<file path="config.mk">
export PLATFORM = asap7
export DESIGN_NAME = frame_buffer_ctrl
export DESIGN_NICKNAME = d
export VERILOG_FILES = /design/src/rtl/frame_buffer_ctrl.sv
export SDC_FILE = /design/constraint.sdc
export NUM_CORES = 1
export LEC_CHECK = 0
export ABC_CLOCK_PERIOD_IN_PS = 520
export BUFFER_PORTS_ARGS = -buffer_cell BUFx3_ASAP7_75t_R
export CORE_MARGIN = 3
export CORE_UTILIZATION = 40
export CORNER = TC
export CTS_CLUSTER_DIAMETER = 50
export DETAILED_ROUTE_END_ITERATION = 10
export PLACE_DENSITY = 0.6
export RECOVER_POWER = 50
export REMOVE_ABC_BUFFERS = 1
export SYNTH_ARGS = -nofsm -noshare
export SYNTH_HDL_FRONTEND = slang
export SYNTH_SLANG_ARGS = --single-unit
</file>
<file path="constraint.sdc">
# times in ps, capacitances in fF
create_clock -name clk -period 520 [get_ports clk]
set_clock_uncertainty 15 [all_clocks]
set_input_delay 26 -clock clk [delete_from_list [all_inputs] [get_ports clk]]
set_output_delay 26 -clock clk [all_outputs]
set_load 1 [all_outputs]
</file>
<file path="src/rtl/frame_buffer_ctrl.sv">
// Single-frame capture controller: queues bayer writes into the LRAM port, gives spi reads priority.
// Optional pixel counter enabled by defining FRAME_BUFFER_CTRL_PIXEL_COUNT_EN.
module frame_buffer_ctrl #(
    parameter int unsigned ADDR_W     = 16,
    parameter int unsigned DATA_W     = 30,
    parameter int unsigned FIFO_DEPTH = 8,
    parameter int unsigned RAM_RD_LAT = 2
) (
    input  logic              clk,
    input  logic              reset,
    input  logic              capture_req,
    input  logic              pix_fv,
    input  logic              pix_wr_en,
    input  logic [ADDR_W-1:0] pix_wr_addr,
    input  logic [DATA_W-1:0] pix_wr_data,
    input  logic              rd_req,
    input  logic [ADDR_W-1:0] rd_addr,
    output logic [DATA_W-1:0] rd_data,
    output logic              rd_valid,
    output logic              ram_wr_en,
    output logic [ADDR_W-1:0] ram_wr_addr,
    output logic [DATA_W-1:0] ram_wr_data,
    output logic              ram_rd_en,
    output logic [ADDR_W-1:0] ram_rd_addr,
    input  logic [DATA_W-1:0] ram_rd_data,
    output logic              frame_ready,
    output logic              busy,
    output logic [7:0]        overflow_cnt,
    output logic [7:0]        frame_count,
    output logic [31:0]       pixel_count
);

    localparam int unsigned PTR_W = $clog2(FIFO_DEPTH);
    localparam int unsigned CNT_W = PTR_W + 1;

    typedef enum logic [2:0] {
        S_IDLE,
        S_ARMED,
        S_CAPTURE,
        S_DRAIN,
        S_READY
    } state_t;

    typedef struct packed {
        logic [ADDR_W-1:0] addr;
        logic [DATA_W-1:0] data;
    } wr_entry_t;

    state_t            r_state;
    logic              r_fv;
    logic              r_busy;
    logic              r_frame_ready;
    logic [7:0]        r_frame_count;
    logic [7:0]        r_overflow_cnt;

    wr_entry_t         r_fifo [FIFO_DEPTH];
    logic [PTR_W-1:0]  r_wr_ptr;
    logic [PTR_W-1:0]  r_rd_ptr;
    logic [CNT_W-1:0]  r_count;

    logic              r_ram_wr_en;
    logic [ADDR_W-1:0] r_ram_wr_addr;
    logic [DATA_W-1:0] r_ram_wr_data;

    logic [RAM_RD_LAT-1:0] r_rd_pipe;
    logic [ADDR_W-1:0] r_ram_rd_addr;
    logic              r_rd_valid;
    logic [DATA_W-1:0] r_rd_data;

    logic              w_fv_rise;
    logic              w_fv_fall;
    logic              w_push;
    logic              w_pop;
    logic              w_full;
    logic              w_accept;
    logic              w_drop;

    assign w_fv_rise = !r_fv && pix_fv;
    assign w_fv_fall = r_fv && !pix_fv;
    assign w_push    = (r_state == S_CAPTURE) && pix_wr_en;
    assign w_pop     = (r_count != '0) && !rd_req;
    assign w_full    = (r_count == CNT_W'(FIFO_DEPTH));
    // A full queue still takes a push when the same cycle frees a slot.
    assign w_accept  = w_push && (!w_full || w_pop);
    assign w_drop    = w_push && w_full && !w_pop;

    // Capture sequencer with registered status flags
    always_ff @(posedge clk) begin
        if (reset) begin
            r_state       <= S_IDLE;
            r_fv          <= 1'b0;
            r_busy        <= 1'b0;
            r_frame_ready <= 1'b0;
            r_frame_count <= 8'd0;
        end else begin
            r_fv <= pix_fv;
            case (r_state)
                S_IDLE: begin
                    if (capture_req) begin
                        r_state <= S_ARMED;
                        r_busy  <= 1'b1;
                    end
                end
                S_ARMED: begin
                    if (w_fv_rise) r_state <= S_CAPTURE;
                end
                S_CAPTURE: begin
                    if (w_fv_fall) r_state <= S_DRAIN;
                end
                S_DRAIN: begin
                    if ((r_count == '0) && !r_ram_wr_en) begin
                        r_state       <= S_READY;
                        r_busy        <= 1'b0;
                        r_frame_ready <= 1'b1;
                        r_frame_count <= r_frame_count + 8'd1;
                    end
                end
                S_READY: begin
                    if (capture_req) begin
                        r_state       <= S_ARMED;
                        r_busy        <= 1'b1;
                        r_frame_ready <= 1'b0;
                    end
                end
                default: begin
                    r_state       <= S_IDLE;
                    r_busy        <= 1'b0;
                    r_frame_ready <= 1'b0;
                end
            endcase
        end
    end

    always_ff @(posedge clk) begin
        if (w_accept) r_fifo[r_wr_ptr] <= '{addr: pix_wr_addr, data: pix_wr_data};
    end

    // Write queue bookkeeping and RAM write port
    always_ff @(posedge clk) begin
        if (reset) begin
            r_wr_ptr       <= '0;
            r_rd_ptr       <= '0;
            r_count        <= '0;
            r_overflow_cnt <= 8'd0;
            r_ram_wr_en    <= 1'b0;
            r_ram_wr_addr  <= '0;
            r_ram_wr_data  <= '0;
        end else begin
            if (w_accept) r_wr_ptr <= r_wr_ptr + PTR_W'(1);
            if (w_pop)    r_rd_ptr <= r_rd_ptr + PTR_W'(1);
            if (w_accept && !w_pop)      r_count <= r_count + CNT_W'(1);
            else if (!w_accept && w_pop) r_count <= r_count - CNT_W'(1);
            if (w_drop && (r_overflow_cnt != 8'hFF)) r_overflow_cnt <= r_overflow_cnt + 8'd1;
            r_ram_wr_en <= w_pop;
            if (w_pop) begin
                r_ram_wr_addr <= r_fifo[r_rd_ptr].addr;
                r_ram_wr_data <= r_fifo[r_rd_ptr].data;
            end
        end
    end

    // Read pipeline: bit 0 is the RAM read enable, the last bit marks data landing next edge
    always_ff @(posedge clk) begin
        if (reset) begin
            r_rd_pipe     <= '0;
            r_ram_rd_addr <= '0;
            r_rd_valid    <= 1'b0;
            r_rd_data     <= '0;
        end else begin
            r_rd_pipe[0] <= rd_req;
            for (int i = 1; i < int'(RAM_RD_LAT); i++) begin
                r_rd_pipe[i] <= r_rd_pipe[i-1];
            end
            if (rd_req) r_ram_rd_addr <= rd_addr;
            r_rd_valid <= r_rd_pipe[RAM_RD_LAT-1];
            if (r_rd_pipe[RAM_RD_LAT-1]) r_rd_data <= ram_rd_data;
        end
    end

`ifdef FRAME_BUFFER_CTRL_PIXEL_COUNT_EN
    logic [31:0] r_pixel_count;

    always_ff @(posedge clk) begin
        if (reset) begin
            r_pixel_count <= 32'd0;
        end else if ((r_state == S_ARMED) && w_fv_rise) begin
            r_pixel_count <= 32'd0;
        end else if (w_accept && (r_pixel_count != 32'hFFFF_FFFF)) begin
            r_pixel_count <= r_pixel_count + 32'd1;
        end
    end

    assign pixel_count = r_pixel_count;
`else
    assign pixel_count = 32'd0;
`endif

    assign rd_data      = r_rd_data;
    assign rd_valid     = r_rd_valid;
    assign ram_wr_en    = r_ram_wr_en;
    assign ram_wr_addr  = r_ram_wr_addr;
    assign ram_wr_data  = r_ram_wr_data;
    assign ram_rd_en    = r_rd_pipe[0];
    assign ram_rd_addr  = r_ram_rd_addr;
    assign frame_ready  = r_frame_ready;
    assign busy         = r_busy;
    assign overflow_cnt = r_overflow_cnt;
    assign frame_count  = r_frame_count;

endmodule

</file>
Yosys cells after proc, flatten, opt, wreduce, memory -nomap -nowiden --
Memories as Yosys holds them, arrays and structs flattened. A register that Yosys moved wholly into a read port is not among the register bits. Cells that the tools add are included.
Word-level totals: input bits 98, memories kept 1, RAM bits 368, flip-flop bits (word level) 82, logic and storage cells 79, output and inout port bits 145
Memories:
- r_fifo | words 8, bits a word 46, read ports 1, clocked after memory_dff 1, wr ports 1, RTL line 56 | wr_entry_t r_fifo [FIFO_DEPTH];
Cells by class: mux-type cells 15, $add $sub $neg 6, equal/unequal tests 11, reductions and logical operators 30, bitwise logic cells 2
Operators by type and width (count):
- $add 8x1->8 const B | 2
- $mux 3 | 4
- $pmux 3 s4 | 1
- $logic_and 1x1->1 | 11
- $mux 4 | 2
- $ne 2x2->1 const B | 4
- $ne 8x8->1 const B | 1
- $logic_not 1->1 | 7
- $add 3x1->3 const B | 2
- $eq 3x2->1 const B | 2
- $mux 1 | 6
- $pmux 1 s3 | 2
- $reduce_and 3->1 | 2
- $add 4x1->4 const B | 1
- $eq 4x4->1 const B | 1
- $logic_not 4->1 | 1
- $reduce_and 4->1 | 1
- $reduce_bool 4->1 | 1
- $reduce_or 2->1 | 2
- $sub 4x1->4 const B | 1
- $eq 3x1->1 const B | 1
- $eq 3x3->1 const B | 1
- $logic_not 3->1 | 1
- $reduce_or 3->1 | 1
- 5 further kinds | 6

Depth between registers and ports, before layout --
depth after elaboration 8, depth in mapped cells 10, gate-level depth less buffers 7

Least setup slack after synthesis --
No wires, ideal clock.
kind reg2reg, start reg r_count[0], end reg r_count[2], required time 483.6 ps, library setup time 21.4 ps, slack 162.2 ps, path buffers 2, cell stages (with the launch flop) 10, period minus slack after synthesis 357.8 ps, arrival 321.4 ps, path through DFFHQNx1 -> AND3x1 -> AO21x1 -> BUFx2 -> AND3x1 -> BUFx3 -> FAx1 -> OR5x1 -> OA21x2 -> NAND3x1
Between the ends: longest elaborated chain between the ends 7, elaborated cells between the ends (all ways) 15, those cells by class add/sub: 2; eq/ne: 1; mux: 2; reduce/logical: 10
RTL lines:
- start, declared | RTL line 59 | logic [CNT_W-1:0] r_count;
- start signal, assigned | RTL line 151 | if (w_accept && !w_pop) r_count <= r_count + CNT_W'(1);
- start signal, assigned | RTL line 152 | else if (!w_accept && w_pop) r_count <= r_count - CNT_W'(1);
- parallel branches: the longest is 7 deep, another holds $sub 4x1->4
Several ways; the timed one is not identified. The select of a mux whose other input is x is not followed. A chain may end at the register's enable or synchronous reset.

==> impl_metrics.csv <==
group,metric,value,unit
status,status,"finished, violations left",
status,violations,"capacitance limit, slew limit",
route,wl_m3,3460,um
worst_setup_path,reg2regPathDepth,5,
sta,tns,0,ps
power_and_ir_drop,comb_power_share,29.2,%
yosys,ys_ff_latch,496,
clock_tree,clk_pin_slew,20,ps
global_routing,grt_pass1_wl,11700,um
worst_setup_path,slowest_stage,"NAND2x1",
yosys,synth.distinct_cells,34,
route,drcViolationCount,0,
yosys,syn_area,325,um2
sta,final-max-slew-violation-count,316,
worst_setup_path,r2r-end,"ram_wr_data[14]",
worst_setup_path,cp.required,586,ps
power_and_ir_drop,seqPwrFrac,46.0,%
final_layout,utilization,47.1,%
global_routing,globalRouteOverflowTotal,0,
worst_hold_path,hold_start,"pix_wr_data[1]",
route,drt_pass1_iterations,4,
worst_hold_path,whs_endpoint,"r_fifo[0][1]",
power_and_ir_drop,power,3.33,mW
route,routed_wl,7730,um
clock_tree,cts.htree.levels,1,
clock_tree,root_buffer,"BUFx8",
floorplan,die_width,34.5,um
worst_setup_path,crit_path_cell_trace,"BUFx10, NAND2x1, OA211x2, OR3x1, AO32x1",
sta,min_period_over_period,93.9,%
sta,finalHoldViolations,0,
final_layout,num_antenna_cells,0,
worst_setup_path,critPathMaxStageDelay,77,ps
final_layout,drive_gt1_share,36.7,%
worst_setup_path,crit_type,"flop to flop",
final_layout,final_cell_mix,"BUFx2 (575), DFFHQNx1 (493), NOR2x1 (427)",
global_routing,grt.total_usage,7.52,%
clock_tree,cts_tree,"done",
power_and_ir_drop,cellPowerDensity,8850,mW/mm2
route,drt_iter0_markers,522,
route,drt-m2-wl,3300,um
sta,period_needed,488,ps
worst_setup_path,cp_data_arrival_time,555,ps
yosys,ys_seq_area_share,44.5,%
worst_setup_path,crit_cells,5,
route,wl_per_cell,2.30,um
final_layout,seq_area,145,um2
worst_hold_path,holdPathStages,6,
sta,maxSlewHeadroom,-78.5,%
route,dr_total_vias,23100,
power_and_ir_drop,internal_power,2.34,mW
power_and_ir_drop,peakVddDrop,3.66,mV
floorplan,die_h,34.5,um
power_and_ir_drop,power_switching_share,29.7,%
floorplan,coreArea,799,um2
clock_tree,clock_path_buffers,3,
worst_setup_path,critPathCaptureType,"flop",
yosys,postSynthAreaPerCell,0.128,um2
worst_setup_path,rr_startpoint,"r_rd_ptr[0]",
sta,worst_pin_slew,571,ps
power_and_ir_drop,p_switching,0.989,mW
power_and_ir_drop,cellLeakagePower,358,nW
route,via_per_inst,6.89,
sta,max_freq,2050,MHz
worst_setup_path,path_delay_family,"simple AND/OR/NAND/NOR gates",
floorplan,std_cell_rows,104,
final_layout,syn2layout_area_growth,15.8,%
yosys,yosysWarnings,1,
route,postRouteAntennaNets,0,
global_routing,grt_max_degree,162,
worst_hold_path,hold_class,"primary input to flop",
worst_setup_path,crit_buf_inv,1,
yosys,yosysTopAreaCell,"DFFHQNx1",
floorplan,io_pins,243,
final_layout,multiInputGateArea,145,um2
final_layout,nFillCells,3929,
route,wl_m4,802,um
final_layout,nets,3175,
place,place_hpwl,4400,um
worst_setup_path,path_max_fanout,161,
global_routing,grt_pass1_vias,21400,
sta,setup_viol,0,
yosys,synthTopCellsByArea,"DFFHQNx1 (44%), NOR2x1 (11%), OA211x2 (8.3%)",
power_and_ir_drop,clockPowerShare,24.8,%
final_layout,final_common_cell,"BUFx2",
sta,rsz0062_at_grt,"no",
worst_setup_path,cp-start-kind,"flop",
clock_tree,clock_latency,102,ps
yosys,synth.top_cell.area_share,44.5,%
worst_setup_path,r2r_slack,32,ps
floorplan,start_util,40.7,%
floorplan,die-area,0.00119,mm2
run,cap_viol_max_count,1,
place,io_buffer_count,210,
clock_tree,numCtsBuffers,28,
clock_tree,clock_sinks,496,
yosys,netlist_instances,2550,
clock_tree,postCtsSetupRepairBufs,0,
place,gp_congestion,0.550,
==> area by class of cell <==
cell class	count	share of cell area [%]
sequential	496	38.4
clock buffer	41	2.77
tap	261	2.02
inverter	311	3.63
multi-input combinational	1516	38.5
tie	32	0.372
timing repair buffer	691	14.1
clock inverter	9	0.201
==> synthesized netlist by cell type <==
library cell and n:
DFFHQNx1 496, NOR2x1 427, INVx1 310, AO21x1 251, NAND2x1 236, OA211x2 232, BUFx2 160, AO21x2 120
OR3x1 109, AO32x1 46, BUFx3 26, BUFx6f 21, BUFx12f 19, AND3x1 16, AND2x2 14, OR4x1 10
XNOR2x2 10, OAI21x1 9, OA21x2 6, AND5x1 5, AND4x2 4, AND4x1 3, AOI21x1 3, NAND3x1 3
OR5x1 3, AOI211x1 2, OR2x2 2, AND5x2 1, FAx1 1, INVx3 1, NOR3x1 1, OR3x2 1
TIELOx1 1, XOR2x2 1
==> worst min-delay path: stages <==
cell and delay [ps]:
BUFx2 15, BUFx2 17, BUFx2 17, BUFx3 16, BUFx2 25, AO21x1 24
==> flip-flops by register name (all words and copies together) (netlist names), 4 cells and up <==
| signal | flops |
|---|---|
| r_fifo | 368 |
| overflow_cnt | 8 |
| ram_wr_addr | 16 |
| r_count | 4 |
| ram_rd_addr | 16 |
| ram_wr_data | 30 |
| frame_count | 8 |
| rd_data | 30 |
==> cells by family (layout without fill, tap and decap cells) <==
| group | count (synthesis) | after routing | synth area share [%] |
|---|---|---|---|
| other | 1 | 32 | 0.0134 |
| AND/OR/NAND/NOR | 835 | 835 | 22.8 |
| AO/OA/AOI/OAI | 669 | 669 | 21.2 |
| flip-flops | 496 | 496 | 44.5 |
| adder cells (fa/ha/maj) | 1 | 1 | 0.0627 |
| buffers and inverters | 537 | 1052 | 10.9 |
| XOR/XNOR | 11 | 11 | 0.542 |
==> timing repair <==
action | 4_1_cts | 5_1_grt
resized for setup | 0 | 0
hold buffers | 452 | 0
endpoints found under the hold margin | 460 | 0
setup endpoints to repair | 0 | 0
==> power groups by stage <==
stage                     sequential [mW]  clock (mW)  combinational [mW]
after floorplan                      1.60           0               0.544
after global placement               1.57           0               0.909
after detailed placement             1.57           0               0.914
after CTS                            1.54       0.838               0.987
after global routing                 1.54       0.870                1.03
final                                1.53       0.827               0.973
==> metal layers <==
metal,global-route usage [%],vias to the layer above,part of all wire (%)
M2,18.6,12500,43
M7,0,-,0
M1,-,9334,-
M6,0,0,0
M3,14.5,1161,45
M4,2.25,129,10
M5,1.12,0,2.2
==> stage by stage <==
step | hold slack [ps] | worst slack [ps] | std cells | cell area [um2]
after global routing | 2.16 | 57.3 | 3357 | 377
after CTS | 0.0953 | 109 | 3357 | 379
after floorplan | 5.71 | -931 | 2355 | 305
final | 8.22 | 31.5 | 3357 | 377
after detailed placement | 37.0 | 126 | 2855 | 334
after global placement | 36.6 | 134 | 2855 | 334
==> how the worst max path moves through the flow <==
stage | from | endpoint | slack (ps)
2_1_floorplan | r_rd_ptr[0] | ram_wr_data[3] | -931
3_3_place_gp | r_state[1] | r_fifo[7][26] | 134
3_5_place_dp | r_state[1] | r_fifo[7][26] | 126
4_1_cts | r_state[1] | r_fifo[0][18] | 109
5_1_grt | r_state[1] | r_fifo[4][31] | 57
6_report | r_rd_ptr[0] | ram_wr_data[14] | 32
No activity file was read; power rests on OpenSTA's default activity.
